## config.mk

```make
export PLATFORM = ihp-sg13g2
export DESIGN_NAME = ym_timer_regs
export DESIGN_NICKNAME = d
export VERILOG_FILES = /design/src/rtl/ym_timer_pkg.sv /design/src/rtl/ym_bus_sync.sv /design/src/rtl/ym_timer_regs.sv
export SDC_FILE = /design/constraint.sdc
export NUM_CORES = 1
export LEC_CHECK = 0
export BUFFER_PORTS_ARGS = -buffer_cell sg13g2_buf_2
export CORE_MARGIN = 30
export CORE_UTILIZATION = 55
export CTS_BUF_LIST = sg13g2_buf_8
export DETAILED_ROUTE_END_ITERATION = 16
export GPL_TIMING_DRIVEN = 0
export PLACE_DENSITY = 0.88
export SYNTH_ARGS = -nofsm -noshare
export SYNTH_HDL_FRONTEND = slang
export SYNTH_SLANG_ARGS = --single-unit
```

## constraint.sdc

```tcl
create_clock -name CLK -period 2.5 [get_ports CLK]
set_clock_uncertainty 0.1 [all_clocks]
set_input_delay 0.375 -clock CLK [delete_from_list [all_inputs] [get_ports CLK]]
set_output_delay 0.375 -clock CLK [all_outputs]
set_load 0.01 [all_outputs]
```

## src/rtl/ym_timer_pkg.sv

```systemverilog
// Shared constants for the YM2610 timer register front-end: register map,
// CONFIG bit positions and the Z80 port-select encoding.
package ym_timer_pkg;

    localparam logic [7:0] REG_TA_HI = 8'h24;
    localparam logic [7:0] REG_TA_LO = 8'h25;
    localparam logic [7:0] REG_TB    = 8'h26;
    localparam logic [7:0] REG_CTRL  = 8'h27;

    localparam int CFG_LOAD_A = 0;
    localparam int CFG_LOAD_B = 1;
    localparam int CFG_IRQ_A  = 2;
    localparam int CFG_IRQ_B  = 3;
    localparam int CFG_CLR_A  = 4;
    localparam int CFG_CLR_B  = 5;

    typedef enum logic [1:0] {
        PORT_ADDR_A = 2'd0,
        PORT_DATA_A = 2'd1,
        PORT_ADDR_B = 2'd2,
        PORT_DATA_B = 2'd3
    } port_sel_e;

endpackage

```

## src/rtl/ym_bus_sync.sv

```systemverilog
// Two-flop synchroniser for an asynchronous Z80 strobe, with a registered
// rising-edge detector on the synchronised level.
module ym_bus_sync (
    input  logic i_clk,
    input  logic i_rst,
    input  logic i_async,
    output logic o_level,
    output logic o_rise
);

    logic r_meta;
    logic r_sync;
    logic r_prev;

    // NOTE: sequential state always uses non-blocking assignments so every
    // flop samples the pre-edge value of its neighbour.
    always_ff @(posedge i_clk or posedge i_rst) begin
        if (i_rst) begin
            r_meta <= 1'b0;
            r_sync <= 1'b0;
            r_prev <= 1'b0;
        end else begin
            r_meta <= i_async;
            r_sync <= r_meta;
            r_prev <= r_sync;
        end
    end

    assign o_level = r_sync;
    assign o_rise  = r_sync & ~r_prev;

endmodule

```

## src/rtl/ym_timer_regs.sv

```systemverilog
// YM2610 timer register front-end: Z80 bus sync, 0x24-0x27 decode, run
// pulses, TICK_144 prescaler and status reads. Option: YM_TIMER_READBACK_EN.
import ym_timer_pkg::*;

module ym_timer_regs #(
    parameter int PRESCALE    = 144,
    parameter int BUSY_CYCLES = 32
) (
    input  logic       CLK,
    input  logic       RESET,
    input  logic       nCS,
    input  logic       nWR,
    input  logic       nRD,
    input  logic [1:0] ADDR,
    input  logic [7:0] DIN,
    output logic [7:0] DOUT,
    input  logic       FLAG_A,
    input  logic       FLAG_B,
    output logic [9:0] YMTIMER_TA_LOAD,
    output logic [7:0] YMTIMER_TB_LOAD,
    output logic [5:0] YMTIMER_CONFIG,
    output logic       set_run_A,
    output logic       clr_run_A,
    output logic       set_run_B,
    output logic       clr_run_B,
    output logic       TICK_144,
    output logic       BUSY
);

    localparam int PW = $clog2(PRESCALE);
    localparam int BW = $clog2(BUSY_CYCLES + 1);

    logic      w_wr_level;
    logic      w_wr_rise;
    logic      w_rd_level;
    logic      w_rd_rise;

    ym_bus_sync u_wr_sync (
        .i_clk   (CLK),
        .i_rst   (RESET),
        .i_async (~nCS & ~nWR),
        .o_level (w_wr_level),
        .o_rise  (w_wr_rise)
    );

    ym_bus_sync u_rd_sync (
        .i_clk   (CLK),
        .i_rst   (RESET),
        .i_async (~nCS & ~nRD),
        .o_level (w_rd_level),
        .o_rise  (w_rd_rise)
    );

    // ADDR/DIN ride a matching two-stage pipe so they line up with the strobe.
    logic [1:0] r_addr_m;
    logic [7:0] r_din_m;
    port_sel_e  r_port_s;
    logic [7:0] r_din_s;

    always_ff @(posedge CLK or posedge RESET) begin
        if (RESET) begin
            r_addr_m <= 2'd0;
            r_din_m  <= 8'h00;
            r_port_s <= PORT_ADDR_A;
            r_din_s  <= 8'h00;
        end else begin
            r_addr_m <= ADDR;
            r_din_m  <= DIN;
            r_port_s <= port_sel_e'(r_addr_m);
            r_din_s  <= r_din_m;
        end
    end

    logic w_addr_wr;
    logic w_data_wr;
    logic w_reg_wr;

    assign w_addr_wr = w_wr_rise & ((r_port_s == PORT_ADDR_A) | (r_port_s == PORT_ADDR_B));
    assign w_data_wr = w_wr_rise & ((r_port_s == PORT_DATA_A) | (r_port_s == PORT_DATA_B));

    logic       r_bank_b;
    logic [7:0] r_reg_addr;
    logic [9:0] r_ta_load;
    logic [7:0] r_tb_load;
    logic [3:0] r_cfg_lo;
    logic [1:0] r_cfg_clr;
    logic       r_set_run_a;
    logic       r_clr_run_a;
    logic       r_set_run_b;
    logic       r_clr_run_b;

    assign w_reg_wr = w_data_wr & ~r_bank_b & (r_port_s == PORT_DATA_A);

    always_ff @(posedge CLK or posedge RESET) begin
        if (RESET) begin
            r_bank_b    <= 1'b0;
            r_reg_addr  <= 8'h00;
            r_ta_load   <= 10'd0;
            r_tb_load   <= 8'h00;
            r_cfg_lo    <= 4'd0;
            r_cfg_clr   <= 2'd0;
            r_set_run_a <= 1'b0;
            r_clr_run_a <= 1'b0;
            r_set_run_b <= 1'b0;
            r_clr_run_b <= 1'b0;
        end else begin
            // Flag-clear strobes and run pulses live for a single CLK.
            r_cfg_clr   <= 2'd0;
            r_set_run_a <= 1'b0;
            r_clr_run_a <= 1'b0;
            r_set_run_b <= 1'b0;
            r_clr_run_b <= 1'b0;
            if (w_addr_wr) begin
                r_reg_addr <= r_din_s;
                r_bank_b   <= (r_port_s == PORT_ADDR_B);
            end
            if (w_reg_wr) begin
                case (r_reg_addr)
                    REG_TA_HI: r_ta_load[9:2] <= r_din_s;
                    REG_TA_LO: r_ta_load[1:0] <= r_din_s[1:0];
                    REG_TB:    r_tb_load      <= r_din_s;
                    REG_CTRL: begin
                        r_cfg_lo    <= r_din_s[3:0];
                        r_cfg_clr   <= r_din_s[CFG_CLR_B:CFG_CLR_A];
                        r_set_run_a <=  r_din_s[CFG_LOAD_A] & ~r_cfg_lo[CFG_LOAD_A];
                        r_clr_run_a <= ~r_din_s[CFG_LOAD_A] &  r_cfg_lo[CFG_LOAD_A];
                        r_set_run_b <=  r_din_s[CFG_LOAD_B] & ~r_cfg_lo[CFG_LOAD_B];
                        r_clr_run_b <= ~r_din_s[CFG_LOAD_B] &  r_cfg_lo[CFG_LOAD_B];
                    end
                    default: ;
                endcase
            end
        end
    end

    // Any data-port write, decoded or not, (re)starts the busy window.
    logic [BW-1:0] r_busy_cnt;

    always_ff @(posedge CLK or posedge RESET) begin
        if (RESET) begin
            r_busy_cnt <= '0;
        end else if (w_data_wr) begin
            r_busy_cnt <= BW'(BUSY_CYCLES);
        end else if (r_busy_cnt != '0) begin
            r_busy_cnt <= r_busy_cnt - 1'b1;
        end
    end

    logic [PW-1:0] r_presc;

    always_ff @(posedge CLK or posedge RESET) begin
        if (RESET) begin
            r_presc <= '0;
        end else if (r_presc == PW'(PRESCALE - 1)) begin
            r_presc <= '0;
        end else begin
            r_presc <= r_presc + 1'b1;
        end
    end

    logic [7:0] w_dout;
    logic [7:0] w_data_rd;

    always_comb begin
        // NOTE: every always_comb output gets a default first so no path
        // through the case statements can infer a latch.
        w_data_rd = 8'hFF;
`ifdef YM_TIMER_READBACK_EN
        case (r_reg_addr)
            REG_TA_HI: w_data_rd = r_ta_load[9:2];
            REG_TA_LO: w_data_rd = {6'b0, r_ta_load[1:0]};
            REG_TB:    w_data_rd = r_tb_load;
            REG_CTRL:  w_data_rd = {4'b0, r_cfg_lo};
            default:   w_data_rd = 8'hFF;
        endcase
`endif
        w_dout = 8'h00;
        if (w_rd_level) begin
            case (r_port_s)
                PORT_ADDR_A, PORT_ADDR_B: w_dout = {BUSY, 5'b0, FLAG_B, FLAG_A};
                PORT_DATA_A:              w_dout = w_data_rd;
                default:                  w_dout = 8'hFF;
            endcase
        end
    end

    assign DOUT            = w_dout;
    assign YMTIMER_TA_LOAD = r_ta_load;
    assign YMTIMER_TB_LOAD = r_tb_load;
    assign YMTIMER_CONFIG  = {r_cfg_clr, r_cfg_lo};
    assign set_run_A       = r_set_run_a;
    assign clr_run_A       = r_clr_run_a;
    assign set_run_B       = r_set_run_b;
    assign clr_run_B       = r_clr_run_b;
    assign TICK_144        = (r_presc == PW'(PRESCALE - 1));
    assign BUSY            = (r_busy_cnt != '0);

endmodule
```

## ihp-sg13g2_excerpts/config.mk

```make
# From ihp-sg13g2/config.mk (excerpt)
# The design's config.mk overrides what is set with ?=.
export DONT_USE_CELLS += \
sg13g2_lgcp_1 \
sg13g2_sighold \
sg13g2_slgcp_1 \
sg13g2_dfrbp_2
export CORE_MARGIN ?= 17.5
export PLACE_DENSITY ?= 0.65
export MIN_ROUTING_LAYER    ?= Metal2
export MAX_ROUTING_LAYER    ?= Metal5
```

## ihp-sg13g2_excerpts/tech.lef

```lef
# From ihp-sg13g2/lef/sg13g2_tech.lef (excerpt)
LAYER Metal2
  TYPE ROUTING ;
  DIRECTION VERTICAL ;
  PITCH 0.48 ;
  WIDTH 0.20 ;
END Metal2
LAYER Metal3
  TYPE ROUTING ;
  DIRECTION HORIZONTAL ;
  PITCH 0.42 ;
  WIDTH 0.20 ;
END Metal3
LAYER Metal4
  TYPE ROUTING ;
  DIRECTION VERTICAL ;
  PITCH 0.48 ;
  WIDTH 0.20 ;
END Metal4
LAYER Metal5
  TYPE ROUTING ;
  DIRECTION HORIZONTAL ;
  PITCH 0.42 ;
  WIDTH 0.20 ;
END Metal5
# From ihp-sg13g2/lef/sg13g2_stdcell.lef (excerpt)
SITE CoreSite
  CLASS CORE ;
  SIZE 0.48 BY 3.78 ;
END CoreSite
```

## ihp-sg13g2_excerpts/setRC.tcl

```tcl
# From ihp-sg13g2/setRC.tcl (excerpt)
# kohm/um and pF/um, for estimates until the routed wires are extracted.
set_layer_rc -layer Metal2 -resistance 2.53519E-03 -capacitance 1.69121E-04
set_layer_rc -layer Metal3 -resistance 1.54329E-03 -capacitance 1.82832E-04
set_layer_rc -layer Metal4 -resistance 6.31424E-04 -capacitance 1.66454E-04
set_layer_rc -layer Metal5 -resistance 6.84051E-04 -capacitance 8.57431E-05
set_wire_rc -signal -resistance 2.07259E-03 -capacitance 1.73072E-04
set_wire_rc -clock -resistance 2.48603E-03 -capacitance 1.44812E-04
```

## ihp-sg13g2_excerpts/cells.lib

```liberty
/* Excerpt of the cell library that the flow read, with its values unchanged. It holds, for a
   selection of cell families, the type with the most instances after synthesis of the first run.
   Some cells of the worst setup path after synthesis of the first run are included. Some of that
   path's arcs have their delay table, with only the index points near the path's slews and loads.
   Of an arc's conditions, only those that set its delay on the path are kept. Everything else is
   left out. */
/* ihp-sg13g2/lib/sg13g2_stdcell_typ_1p20V_25C.lib */
library (sg13g2_stdcell_typ_1p20V_25C) {
  delay_model : table_lookup;
  capacitive_load_unit (1,pf);
  leakage_power_unit : "1pW";
  time_unit : "1ns";
  voltage_unit : "1V";
  nom_temperature : 25;
  nom_voltage : 1.2;
  operating_conditions (sg13g2_stdcell_typ_1p20V_25C) {
    process : 1;
    temperature : 25;
    voltage : 1.2;
  }
  lu_table_template (TIMING_DELAY_7x7ds1) {
    variable_1 : input_net_transition;
    variable_2 : total_output_net_capacitance;
  }
  cell (sg13g2_dfrbpq_1) {
    area : 48.9888;
    cell_leakage_power : 510.516;
    pin (Q) {
      direction : "output";
      function : "IQ";
      timing () {
        related_pin : "CLK";
        timing_sense : non_unate;
        timing_type : rising_edge;
        cell_fall (TIMING_DELAY_7x7ds1) {
          index_1 ("0.0186, 0.0966, 0.174");
          index_2 ("0.001, 0.0234, 0.039");
          values ( \
            "0.154285, 0.209118, 0.243731", \
            "0.191894, 0.246853, 0.281603", \
            "0.217177, 0.272107, 0.306819" \
          );
        }
      }
    }
    pin (CLK) {
      direction : "input";
      capacitance : 0.00276968;
    }
    pin (D) {
      direction : "input";
      capacitance : 0.00141962;
    }
    pin (RESET_B) {
      direction : "input";
      capacitance : 0.00508666;
    }
    ff (IQ,IQN) {
      clear : "RESET_B'";
      clocked_on : "CLK";
      next_state : "D";
    }
  }
  cell (sg13g2_inv_1) {
    area : 5.4432;
    cell_leakage_power : 63.0032;
    pin (Y) {
      direction : "output";
      function : "!(A)";
    }
    pin (A) {
      direction : "input";
      capacitance : 0.00286745;
    }
  }
  cell (sg13g2_mux2_1) {
    area : 18.144;
    cell_leakage_power : 246.339;
    pin (X) {
      direction : "output";
      function : "(!S*A0)+(S*A1)";
      timing () {
        related_pin : "S";
        timing_sense : negative_unate;
        timing_type : combinational;
        when : "(A0 * !A1)";
        cell_fall (TIMING_DELAY_7x7ds1) {
          index_1 ("0.3294, 0.6408, 1.263");
          index_2 ("0.001, 0.0234");
          values ( \
            "0.223782, 0.289763", \
            "0.268417, 0.334422", \
            "0.330238, 0.396961" \
          );
        }
      }
    }
    pin (A0) {
      direction : "input";
      capacitance : 0.00278055;
    }
    pin (A1) {
      direction : "input";
      capacitance : 0.00288461;
    }
    pin (S) {
      direction : "input";
      capacitance : 0.00505031;
    }
  }
  cell (sg13g2_nand2_1) {
    area : 7.2576;
    cell_leakage_power : 81.2456;
    pin (Y) {
      direction : "output";
      function : "!(A*B)";
    }
    pin (A) {
      direction : "input";
      capacitance : 0.00288593;
    }
    pin (B) {
      direction : "input";
      capacitance : 0.00297812;
    }
  }
  cell (sg13g2_nand2b_1) {
    area : 9.072;
    pin (Y) {
      direction : "output";
      function : "!(!A_N*B)";
      timing () {
        related_pin : "A_N";
        timing_sense : positive_unate;
        timing_type : combinational;
        cell_fall (TIMING_DELAY_7x7ds1) {
          index_1 ("0.0186, 0.0966, 0.174");
          index_2 ("0.001, 0.0234");
          values ( \
            "0.0626503, 0.158686", \
            "0.0948581, 0.191487", \
            "0.11484, 0.211766" \
          );
        }
      }
    }
    pin (A_N) {
      direction : "input";
      capacitance : 0.00224218;
    }
    pin (B) {
      direction : "input";
      capacitance : 0.00302537;
    }
  }
  cell (sg13g2_nor4_2) {
    area : 21.7728;
    pin (Y) {
      direction : "output";
      function : "!(A+B+C+D)";
      timing () {
        related_pin : "C";
        timing_sense : negative_unate;
        timing_type : combinational;
        cell_rise (TIMING_DELAY_7x7ds1) {
          index_1 ("0.0186, 0.0966");
          index_2 ("0.001, 0.0468");
          values ( \
            "0.0914896, 0.366506", \
            "0.115165, 0.392629" \
          );
        }
      }
    }
    pin (A) {
      direction : "input";
      capacitance : 0.00575888;
    }
    pin (B) {
      direction : "input";
      capacitance : 0.00571716;
    }
    pin (C) {
      direction : "input";
      capacitance : 0.00567206;
    }
    pin (D) {
      direction : "input";
      capacitance : 0.00553397;
    }
  }
  cell (sg13g2_or4_1) {
    area : 14.5152;
    pin (X) {
      direction : "output";
      function : "(A+B+C+D)";
      timing () {
        related_pin : "C";
        timing_sense : positive_unate;
        timing_type : combinational;
        cell_fall (TIMING_DELAY_7x7ds1) {
          index_1 ("0.0186, 0.0966");
          index_2 ("0.001, 0.0234, 0.039");
          values ( \
            "0.166238, 0.252877, 0.294672", \
            "0.191865, 0.279143, 0.320768" \
          );
        }
      }
    }
    pin (A) {
      direction : "input";
      capacitance : 0.00258785;
    }
    pin (B) {
      direction : "input";
      capacitance : 0.00249715;
    }
    pin (C) {
      direction : "input";
      capacitance : 0.00246439;
    }
    pin (D) {
      direction : "input";
      capacitance : 0.00238229;
    }
  }
}
```

### The excerpt's cells in the synthesized netlist of the first run

Cells by type:

| cell | number | area (um2) |
|---|---|---|
| dfrbpq_1 | 76 | 3723.1 |
| mux2_1 | 29 | 526.2 |
| inv_1 | 14 | 76.2 |
| nand2_1 | 12 | 87.1 |
| nand2b_1 | 4 | 36.3 |
| or4_1 | 3 | 43.5 |
| nor4_2 | 1 | 21.8 |
| types not in the excerpt (15) | 63 | 607.8 |
| total | 202 | 5122.1 |

### Worst setup path after synthesis of the first run, arc by arc

No wires, ideal clock.

| launch | value |
|---|---|
| path type | reg-to-reg |
| clock arrival at the launching flip-flop | 0.0000 ns |

Arcs:

| cell | pins | edge in and out | slew at the input (ns) | load capacitance (pF) | cell delay (ns) |
|---|---|---|---|---|---|
| dfrbpq_1 | CLK to Q | rise to fall | 0.0000 | 0.0049 | 0.1550 |
| nand2b_1 | A_N to Y | fall to fall | 0.0258 | 0.0054 | 0.0844 |
| or4_1 | C to X | fall to fall | 0.0472 | 0.0081 | 0.2030 |
| nor4_2 | C to Y | fall to rise | 0.0582 | 0.0408 | 0.3434 |
| mux2_1 | S to X | rise to fall | 0.3954 | 0.0014 | 0.2345 |

| end of the path | value |
|---|---|
| arrival | 1.0203 ns |
| data required time | 2.2779 ns |
| setup slack | 1.2576 ns |

==> qor.yml, run 1 <==
synth_area_leader_cell: "dfrbpq_1"
hp-start: "r_din_m[2]$_DFF_PP0_"
syn_area_sq_um: 5120
ctsHtreeMaxLevel: 4
placed_area_sq_um: 5720
regToRegEndpoint: "YMTIMER_TA_LOAD[7]$_DFFE_PP0P_"
taps: 0
cts_resized: 0
vdd_ir_drop_max_uv: 4560
fmax_mhz: 612
slew_violations: 0
outcome: "finished, violations left"
cts_tree: "done"
layout-drive-gt1-share_pct: 25.0
port_buffers: 54
ys_seq_area_share_pct: 72.7
reg2reg_depth: 4
antenna_found_initial: 0
finalCritPeriodShare_pct: 65.4
via_per_inst: 5.92
setup_viol: 0
path_class: "register to output port"
clk_pin_slew_ps: 30
die_h_um: 157
grt_max_degree: 17
cts_setup_buffers: 0
cpPeakStageDelay_ps: 220
syn_nets: 219
layout_common_cells: "dfrbpq_1 (76), buf_2 (54), mux2_1 (29)"
core_area_sq_um: 9070
hold_end: "r_din_s[2]$_DFF_PP0_"
cts_root_buf: "buf_8"
wire_per_inst_um: 29.2
start_util_pct: 56.5
antenna_left: 0
max_cap_viol_count: 0
clockBufferDepth: 2
period_needed_ps: 1630
power.leakage_nw: 227
cts_buffers: 17
num_rows: 25
grt_pass1_vias: 1871
worstPathCellList: "nor4_1 -> nand2_1 -> o21ai_1 -> inv_1 -> buf_2"
crit_required_ps: 2030
numClockSinks: 76
worst_pin_slew_ps: 579
rsz0062_at_grt: "false"
die_w_um: 157
hold_path_class: "register to register"
synth_area_leaders: "dfrbpq_1 (73%), mux2_1 (10%), nand2_1 (1.7%)"
area_growth_syn_to_layout_pct: 19.9
path_buf_inv: 2
p_per_area_nw_per_um2: 452
mostFrequentLayoutCell: "dfrbpq_1"
die_area_sq_um: 24500
diodes: 0
overflow: 0
syn_avg_cell_area_sq_um: 25.4
drv_fanout: 1
endpoint_kind: "output port"
globalRouteTotalUtil_pct: 5.05
synth_top_area_share_pct: 72.7
final_hold_viol_count: 0
r2r_start: "r_port_s[0]$_DFF_PP0_"
cp_top_family: "simple AND/OR/NAND/NOR gates"
clk_latency_ps: 220
wl_mm: 8.54
final_area_sq_um: 6140
synth_warnings: 1
violations: "max-fanout violations"
syn_inst: 202
rrSetupSlack_ps: 990
min_path_cells: 0
grt_pass1_wl_mm: 13.2
fin_util_pct: 67.7
cp_data_arrival_time_ps: 1160
dp_hpwl_mm: 6.47
via_count: 1728
tns_ps: 0
drt_iter0_drc: 122
pin_count: 55
ys_types: 22
drt_pre_antenna_iters: 4
synth-seq-cells: 76
critical_path.max_fanout: 7
nets: 307
gp_congestion: 0.495
cp_slowest_cell: "dfrbpq_1"
cp-start-kind: "register"
hold_buffers: 0
drc: 0
slew_headroom_pct: 76.9
[cells in the mapped netlist]
cell,instances
xor2_1,1
nor4_1,2
mux2_2,1
nor2_1,9
or4_1,3
nor4_2,1
nor3_1,7
nor2b_1,3
nand2b_1,4
nand3b_1,2
a21oi_1,7
inv_1,14
and2_1,4
buf_1,9
nand4_1,2
nand3_1,2
and4_1,3
nand2_1,12
mux2_1,29
o21ai_1,7
xnor2_1,4
dfrbpq_1,76
[cells by family (layout without fill, tap and decap cells)]
group	Yosys count	count (layout)	share of synthesized area [%]
mux	30	30	10.7
flops	76	76	72.7
simple gates	54	54	9.99
xor+xnor	5	5	1.42
buf+inv	23	113	2.76
compound gates	14	14	2.48
[worst max path at each step]
| stage | start | end | slack (ps) | depth (start not counted) |
|---|---|---|---|---|
| 2_1_floorplan | RESET | YMTIMER_TA_LOAD[0]$_DFFE_PP0P_ | 500 | 1 |
| 3_3_place_gp | RESET | r_cfg_lo[1]$_DFFE_PP0P_ | 60 | 2 |
| 3_5_place_dp | r_port_s[0]$_DFF_PP0_ | YMTIMER_TA_LOAD[7]$_DFFE_PP0P_ | 990 | 4 |
| 4_1_cts | r_busy_cnt[0]$_DFFE_PP0P_ | DOUT[7] | 870 | 5 |
| 5_1_grt | r_busy_cnt[0]$_DFFE_PP0P_ | DOUT[7] | 790 | 5 |
| 6_report | r_busy_cnt[0]$_DFFE_PP0P_ | DOUT[7] | 870 | 5 |
[stage by stage]
stage | total power (W) | setup slack (ps) | hold WS (ps) | std cells
finish | 0.00278 | 866 | 90.9 | 292
global placement | 0.00197 | 59.8 | 83.7 | 256
detailed placement | 0.00199 | 995 | 84.2 | 271
CTS | 0.00279 | 867 | 92.0 | 292
global route | 0.00286 | 790 | 93.3 | 292
floorplan | 0.00192 | 496 | 83.6 | 202
[metal layers]
layer | wire length, um | global-route usage [%] | up-vias
Metal5 | 0 | 0 | -
Metal1 | - | - | 922
Metal4 | 296 | 0.262 | 0
Metal3 | 3260 | 6.98 | 35
Metal2 | 4990 | 13.8 | 771
[power by group]
group	internal [W]	total [W]	switching [W]
Combinational	0.0000812	0.000165	0.0000843
Sequential	0.00176	0.00181	0.0000544
Clock	0.000498	0.000799	0.000301
[state kept, by name (all words and copies together), names as in the netlist, 2 cells and up]
name / flops
YMTIMER_TB_LOAD: 8
r_din_s: 8
r_busy_cnt: 6
r_reg_addr: 8
YMTIMER_TA_LOAD: 10
r_presc: 8
r_port_s: 2
r_cfg_lo: 4
r_cfg_clr: 2
r_addr_m: 2
r_din_m: 8
[final cells by class]
class / count / area (sq um)
clock buffer: 17 / 401
buffer: 9 / 65.3
multi-input combinational: 103 / 1260
sequential: 76 / 3720
inverter: 14 / 76.2
clock inverter: 4 / 21.8
timing repair buffer: 69 / 599
fill: 405 / 2930
(Power assumes the default switching activity.)
==> run 2: changes to the inputs <==
- CORE_UTILIZATION: 55 -> 50
- PLACE_DENSITY: 0.88 -> 0.85
- clock period: 2.5 -> 1.5 ns (I/O delays scaled with it)
==> qor.yml, run 2 (synthesized netlist as in run 1, its figures left out) <==
drt_iter0_drc: 81  # was 122
hold_path_class: "primary input to register"  # was register to register
taps: 0  # unchanged
diodes: 0  # unchanged
nets: 322  # was 307
via_per_inst: 5.68  # was 5.92
path_class: "register to output port"  # unchanged
endpoint_kind: "output port"  # unchanged
use_metal2_pct: 11.8  # was 13.8%
pin_count: 55  # unchanged
antenna_left: 0  # unchanged
route.metal4.wl_um: 136  # was 296 um
slew_headroom_pct: 89.4  # was 76.9%
core_area_sq_um: 9910  # was 9070 sq um
die_w_um: 161  # was 157 um
largest_reg_flops: 10  # unchanged
overflow: 0  # unchanged
rsz0062_at_grt: "false"  # unchanged
start_util_pct: 51.7  # was 56.5%
setup_viol: 0  # unchanged
mostFrequentLayoutCell: "dfrbpq_1"  # unchanged
clk_pin_slew_ps: 30  # about the same
min_path_cells: 2  # was 0
tns_ps: 0  # unchanged
fin_util_pct: 64.6  # was 67.7%
layout_common_cells: "dfrbpq_1 (76), buf_2 (55), mux2_1 (29)"  # was dfrbpq_1 (76), buf_2 (54), mux2_1 (29)
dr_wl_metal3_mm: 3.56  # was 3.26 mm
cp_data_arrival_time_ps: 1040  # was 1160 ps
cts_root_buf: "buf_8"  # unchanged
max_cap_viol_count: 0  # unchanged
vdd_ir_drop_max_uv: 4270  # was 4560 uV
gp_congestion: 0.506  # was 0.495
area_growth_syn_to_layout_pct: 24.9  # was 19.9%
placed_area_sq_um: 5730  # was 5720 sq um
power_w: 0.00466  # was 0.00278 W
fin_hold_ws_ps: 21.6  # was 90.9 ps
cp-start-kind: "register"  # unchanged
antenna_found_initial: 0  # unchanged
p_per_area_nw_per_um2: 729  # was 452 nW/um^2
final_area_sq_um: 6400  # was 6140 sq um
globalRoutemetal4Util_pct: 0.208  # was 0.262%
power.leakage_nw: 271  # was 227 nW
fmax_mhz: 733
cts_tree: "done"  # unchanged
grt_pass1_wl_mm: 13.1  # was 13.2 mm
drt_pre_antenna_iters: 4  # unchanged
critical_path.max_fanout: 8  # was 7
grtUsagemetal3_pct: 7.33  # was 6.98%
busiest_layer: "Metal2"  # unchanged
port_buffers: 54  # unchanged
clk_latency_ps: 230  # was 220 ps
finalCritPeriodShare_pct: 90.9
ctsHtreeMaxLevel: 4  # unchanged
globalRouteTotalUtil_pct: 4.70  # was 5.05%
worst_pin_slew_ps: 266  # was 579 ps
numClockSinks: 76  # unchanged
period_needed_ps: 1360
wl_mm: 8.55  # was 8.54 mm
num_rows: 26  # was 25
via_count: 1743  # was 1728
clockBufferDepth: 2  # unchanged
violations: "max-fanout violations"  # unchanged
drv_fanout: 1  # unchanged
layout-drive-gt1-share_pct: 25.4  # was 25.0%
grt_pass1_vias: 1919  # was 1871
cts_buffers: 17  # unchanged
drc: 0  # unchanged
dp_hpwl_mm: 6.42  # was 6.47 mm
die_area_sq_um: 26000  # was 24500 sq um
die_h_um: 161  # was 157 um
slew_violations: 0  # unchanged
grt_max_degree: 17  # unchanged
metal2Wirelength_mm: 4.85  # was 4.99 mm
crit_required_ps: 1170  # was 2030 ps
reg2reg_depth: 7  # was 4
final_hold_viol_count: 0  # unchanged
wire_per_inst_um: 27.8  # was 29.2 um
outcome: "finished, violations left"  # unchanged
-- run 2: worst paths after layout --
kind / startpoint / to / slack [ps]
min: nCS / u_rd_sync.r_meta$_DFF_PP0_ / 20
max: r_presc[0]$_DFF_PP0_ / TICK_144 / 140
min in group asynchronous: RESET / set_run_B$_DFF_PP0_ / 250
min reg2reg: r_din_m[7]$_DFF_PP0_ / r_din_s[7]$_DFF_PP0_ / 90
max reg2reg: u_wr_sync.o_level$_DFF_PP0_ / r_cfg_lo[2]$_DFFE_PP0P_ / 140
max in group asynchronous: RESET / YMTIMER_TA_LOAD[1]$_DFFE_PP0P_ / 370
-- run 2: power by group --
group          switching (W)  internal (W)  total, W
Clock               0.000513      0.000831   0.00134
Sequential         0.0000961       0.00293   0.00302
Combinational       0.000138      0.000157  0.000295
-- run 2: repair_timing --
action	4_1_cts	5_1_grt
gates resized for setup	0	3
pin swaps	1	0
setup endpoints to repair	8	3
endpoints found under the hold margin	12	0
hold buffers	12	0
setup buffers	2	0
-- run 2: per-stage QoR --
| step | std cells | worst slack (ps) |
|---|---|---|
| detailed placement | 272 | -25.6 |
| CTS | 307 | 39.4 |
| global placement | 256 | -1.83 |
| finish | 307 | 136 |
| global route | 307 | 36.3 |
| floorplan | 202 | 258 |
-- run 2: final cells by class --
cell class | instances | area (sq um)
Timing Repair Buffer | 84 | 835
Clock buffer | 17 | 401
Fill cell | 441 | 3510
Sequential cell | 76 | 3720
Multi-Input combinational cell | 103 | 1270
Buffer | 9 | 65.3
Clock inverter | 4 | 21.8
Inverter | 14 | 78.0
-- run 2: critical path, cell delays in order (launching register included) --
cell and delay (ps):
dfrbpq_1 220, and4_1 170, buf_1 150, and4_1 190, buf_2 90
-- run 2: per-layer routing --
| metal | share of wire (%) | up-vias |
|---|---|---|
| Metal5 | 0 | - |
| Metal4 | 1.6 | 0 |
| Metal3 | 42 | 17 |
| Metal2 | 57 | 771 |
| Metal1 | - | 955 |
==> run 3: changes to the inputs <==
- CELL_PAD_IN_SITES_DETAIL_PLACEMENT: unset -> 1
- CELL_PAD_IN_SITES_GLOBAL_PLACEMENT: unset -> 2
- CORE_UTILIZATION: 50 -> 37
- SLEW_MARGIN: unset -> 20
==> qor.yml, run 3 (synthesized netlist as in run 1, its figures left out) <==
outcome: "finished, violations left"  # unchanged
violations: "max-fanout violations"  # unchanged
globalRouteTotalUtil_pct: 4.07  # was 4.70%
fin_hold_ws_ps: 14.5  # was 21.6 ps
cpMostUsedCell: "and4_1"  # unchanged
cts_tree: "done"  # unchanged
dr_wl_metal3_mm: 3.85  # was 3.56 mm
slew_violations: 0  # unchanged
via_per_inst: 5.48  # was 5.68
worstPathCellList: "and4_1 -> buf_1 -> and4_1 -> buf_2"  # unchanged
p_int_w: 0.00391  # was 0.00392 W
hp-start: "nWR"  # was nCS
hold_path_class: "primary input to register"  # unchanged
min_path_cells: 2  # unchanged
clkPwrFrac_pct: 28.8  # about the same
drc: 0  # unchanged
antenna_found_initial: 0  # unchanged
rsz0062_at_grt: "false"  # unchanged
grt_pass1_vias: 1901  # was 1919
regToRegEndpoint: "r_cfg_lo[2]$_DFFE_PP0P_"  # unchanged
numClockSinks: 76  # unchanged
metal2Wirelength_mm: 5.03  # was 4.85 mm
fmax_mhz: 732  # was 733 MHz
reg2reg_depth: 7  # unchanged
crit_required_ps: 1170  # about the same
clockBufferDepth: 2  # unchanged
cpPeakStageDelay_ps: 220  # about the same
switchingPower_w: 0.000741  # was 0.000747 W
die_area_sq_um: 31600  # was 26000 sq um
grt_pass1_wl_mm: 13.6  # was 13.1 mm
p_sw_share_pct: 15.9  # was 16.0%
layout-drive-gt1-share_pct: 25.6  # was 25.4%
power.share.sequential_pct: 64.9  # about the same
overflow: 0  # unchanged
cp-start-kind: "register"  # unchanged
final_hold_viol_count: 0  # unchanged
clk_latency_ps: 230  # about the same
gp_congestion: 0.503  # was 0.506
p_per_area_nw_per_um2: 731  # was 729 nW/um^2
die_h_um: 178  # was 161 um
cp_top_family: "simple AND/OR/NAND/NOR gates"  # unchanged
p_comb_share_pct: 6.3  # about the same
path_class: "register to output port"  # unchanged
dp_hpwl_mm: 6.63  # was 6.42 mm
drt_pre_antenna_iters: 4  # unchanged
die_w_um: 178  # was 161 um
area_growth_syn_to_layout_pct: 24.4  # was 24.9%
layout_common_cells: "dfrbpq_1 (76), buf_2 (55), mux2_1 (29)"  # unchanged
largest_reg_flops: 10  # unchanged
power.leakage_nw: 479  # was 271 nW
cp_slowest_cell: "dfrbpq_1"  # unchanged
placed_area_sq_um: 5730  # unchanged
worst_pin_slew_ps: 291  # was 266 ps
wire_per_inst_um: 29.2  # was 27.8 um
port_buffers: 54  # unchanged
r2r_start: "u_wr_sync.o_level$_DFF_PP0_"  # unchanged
cts_buffers: 17  # unchanged
critical_path.max_fanout: 8  # unchanged
cp_data_arrival_time_ps: 1040  # about the same
drt_iter0_drc: 39  # was 81
endpoint_kind: "output port"  # unchanged
setup_viol: 0  # unchanged
pin_count: 55  # unchanged
core_area_sq_um: 13700  # was 9910 sq um
mostFrequentLayoutCell: "dfrbpq_1"  # unchanged
max_cap_viol_count: 0  # unchanged
path_buf_inv: 2  # unchanged
diodes: 0  # unchanged
drv_fanout: 1  # unchanged
taps: 0  # unchanged
hold_end: "u_wr_sync.r_meta$_DFF_PP0_"  # was u_rd_sync.r_meta$_DFF_PP0_
finalCritPeriodShare_pct: 91.1  # was 90.9%
final.setup.worst_slack_ps: 134  # was 136 ps
start_util_pct: 37.3  # was 51.7%
cts_root_buf: "buf_8"  # unchanged
clk_pin_slew_ps: 30  # about the same
vdd_ir_drop_max_uv: 5970  # was 4270 uV
final_area_sq_um: 6370  # was 6400 sq um
ctsHtreeMaxLevel: 4  # unchanged
antenna_left: 0  # unchanged
slew_headroom_pct: 88.4  # was 89.4%
nets: 320  # was 322
grt_max_degree: 17  # unchanged
finalNonFillerCells: 305  # was 307
via_count: 1672  # was 1743
dp_slack_ps: -75.8  # was -25.6 ps
rrSetupSlack_ps: 160  # was 140 ps
fin_util_pct: 46.4  # was 64.6%
num_rows: 31  # was 26
dp.cells: 272  # unchanged
wl_mm: 8.90  # was 8.55 mm
route.metal4.wl_um: 18  # was 136 um
period_needed_ps: 1370  # was 1360 ps
==> run 3: cell count changes in the layout (fill, tap and decap cells not counted), sizes merged <==
| cell | change |
|---|---|
| buf | -1 |
| dlygate4sd3 | -1 |
==> run 3: through the flow <==
stage          power (W)  TNS [ps]
4_1_cts          0.00468         0
6_report         0.00466         0
2_1_floorplan    0.00320         0
5_1_grt          0.00481         0
3_3_place_gp     0.00329      -716
3_5_place_dp     0.00331      -546
==> run 3: power by group through the flow <==
stage               clock network (W)  logic (W)  registers (W)
CTS                           0.00137   0.000292        0.00302
finish                        0.00134   0.000293        0.00302
global route                  0.00145   0.000331        0.00303
floorplan                           0   0.000186        0.00302
detailed placement                  0   0.000273        0.00304
global placement                    0   0.000252        0.00303
==> run 3: layout make-up <==
cell class / instances / area (sq um)
buffer: 9 / 65.3
clock buffer: 17 / 401
clock inverter: 4 / 21.8
fill: 857 / 7350
inverter: 14 / 78.0
multi-input combinational: 103 / 1270
sequential: 76 / 3720
timing repair buffer: 82 / 811
==> run 3: worst register-to-register path, delay by kind of cell, from the launching register on <==
kind          cells  stage delay (ps)
simple gates      3              350
mux               1              160
buf+inv           3              420
flops             1              190
==> run 3: worst max path at each step <==
stage,end,cells after the start,slack (ps),startpoint
3_3_place_gp,YMTIMER_TA_LOAD[6]$_DFFE_PP0P_,4,-90,r_port_s[0]$_DFF_PP0_
4_1_cts,DOUT[7],5,3,r_busy_cnt[0]$_DFFE_PP0P_
5_1_grt,r_cfg_lo[2]$_DFFE_PP0P_,7,10,u_wr_sync.o_level$_DFF_PP0_
3_5_place_dp,YMTIMER_TA_LOAD[8]$_DFFE_PP0P_,4,-80,r_port_s[0]$_DFF_PP0_
2_1_floorplan,YMTIMER_TA_LOAD[2]$_DFFE_PP0P_,4,260,r_reg_addr[3]$_DFFE_PP0P_
6_report,TICK_144,4,130,r_presc[0]$_DFF_PP0_
==> run 3: layer usage <==
layer,part of all wire [%],global-route usage (%)
Metal2,57,10.3
Metal4,0.20,0
Metal3,43,6.42
Metal5,0,0
==> run 3: what timing repair did <==
| item | CTS | global route |
|---|---|---|
| hold buffers | 11 | 0 |
| hold endpoints to repair | 11 | 0 |
| setup endpoints to repair | 8 | 8 |
| pin swaps | 1 | 0 |
| gates resized for setup | 0 | 3 |
| setup buffers | 1 | 0 |
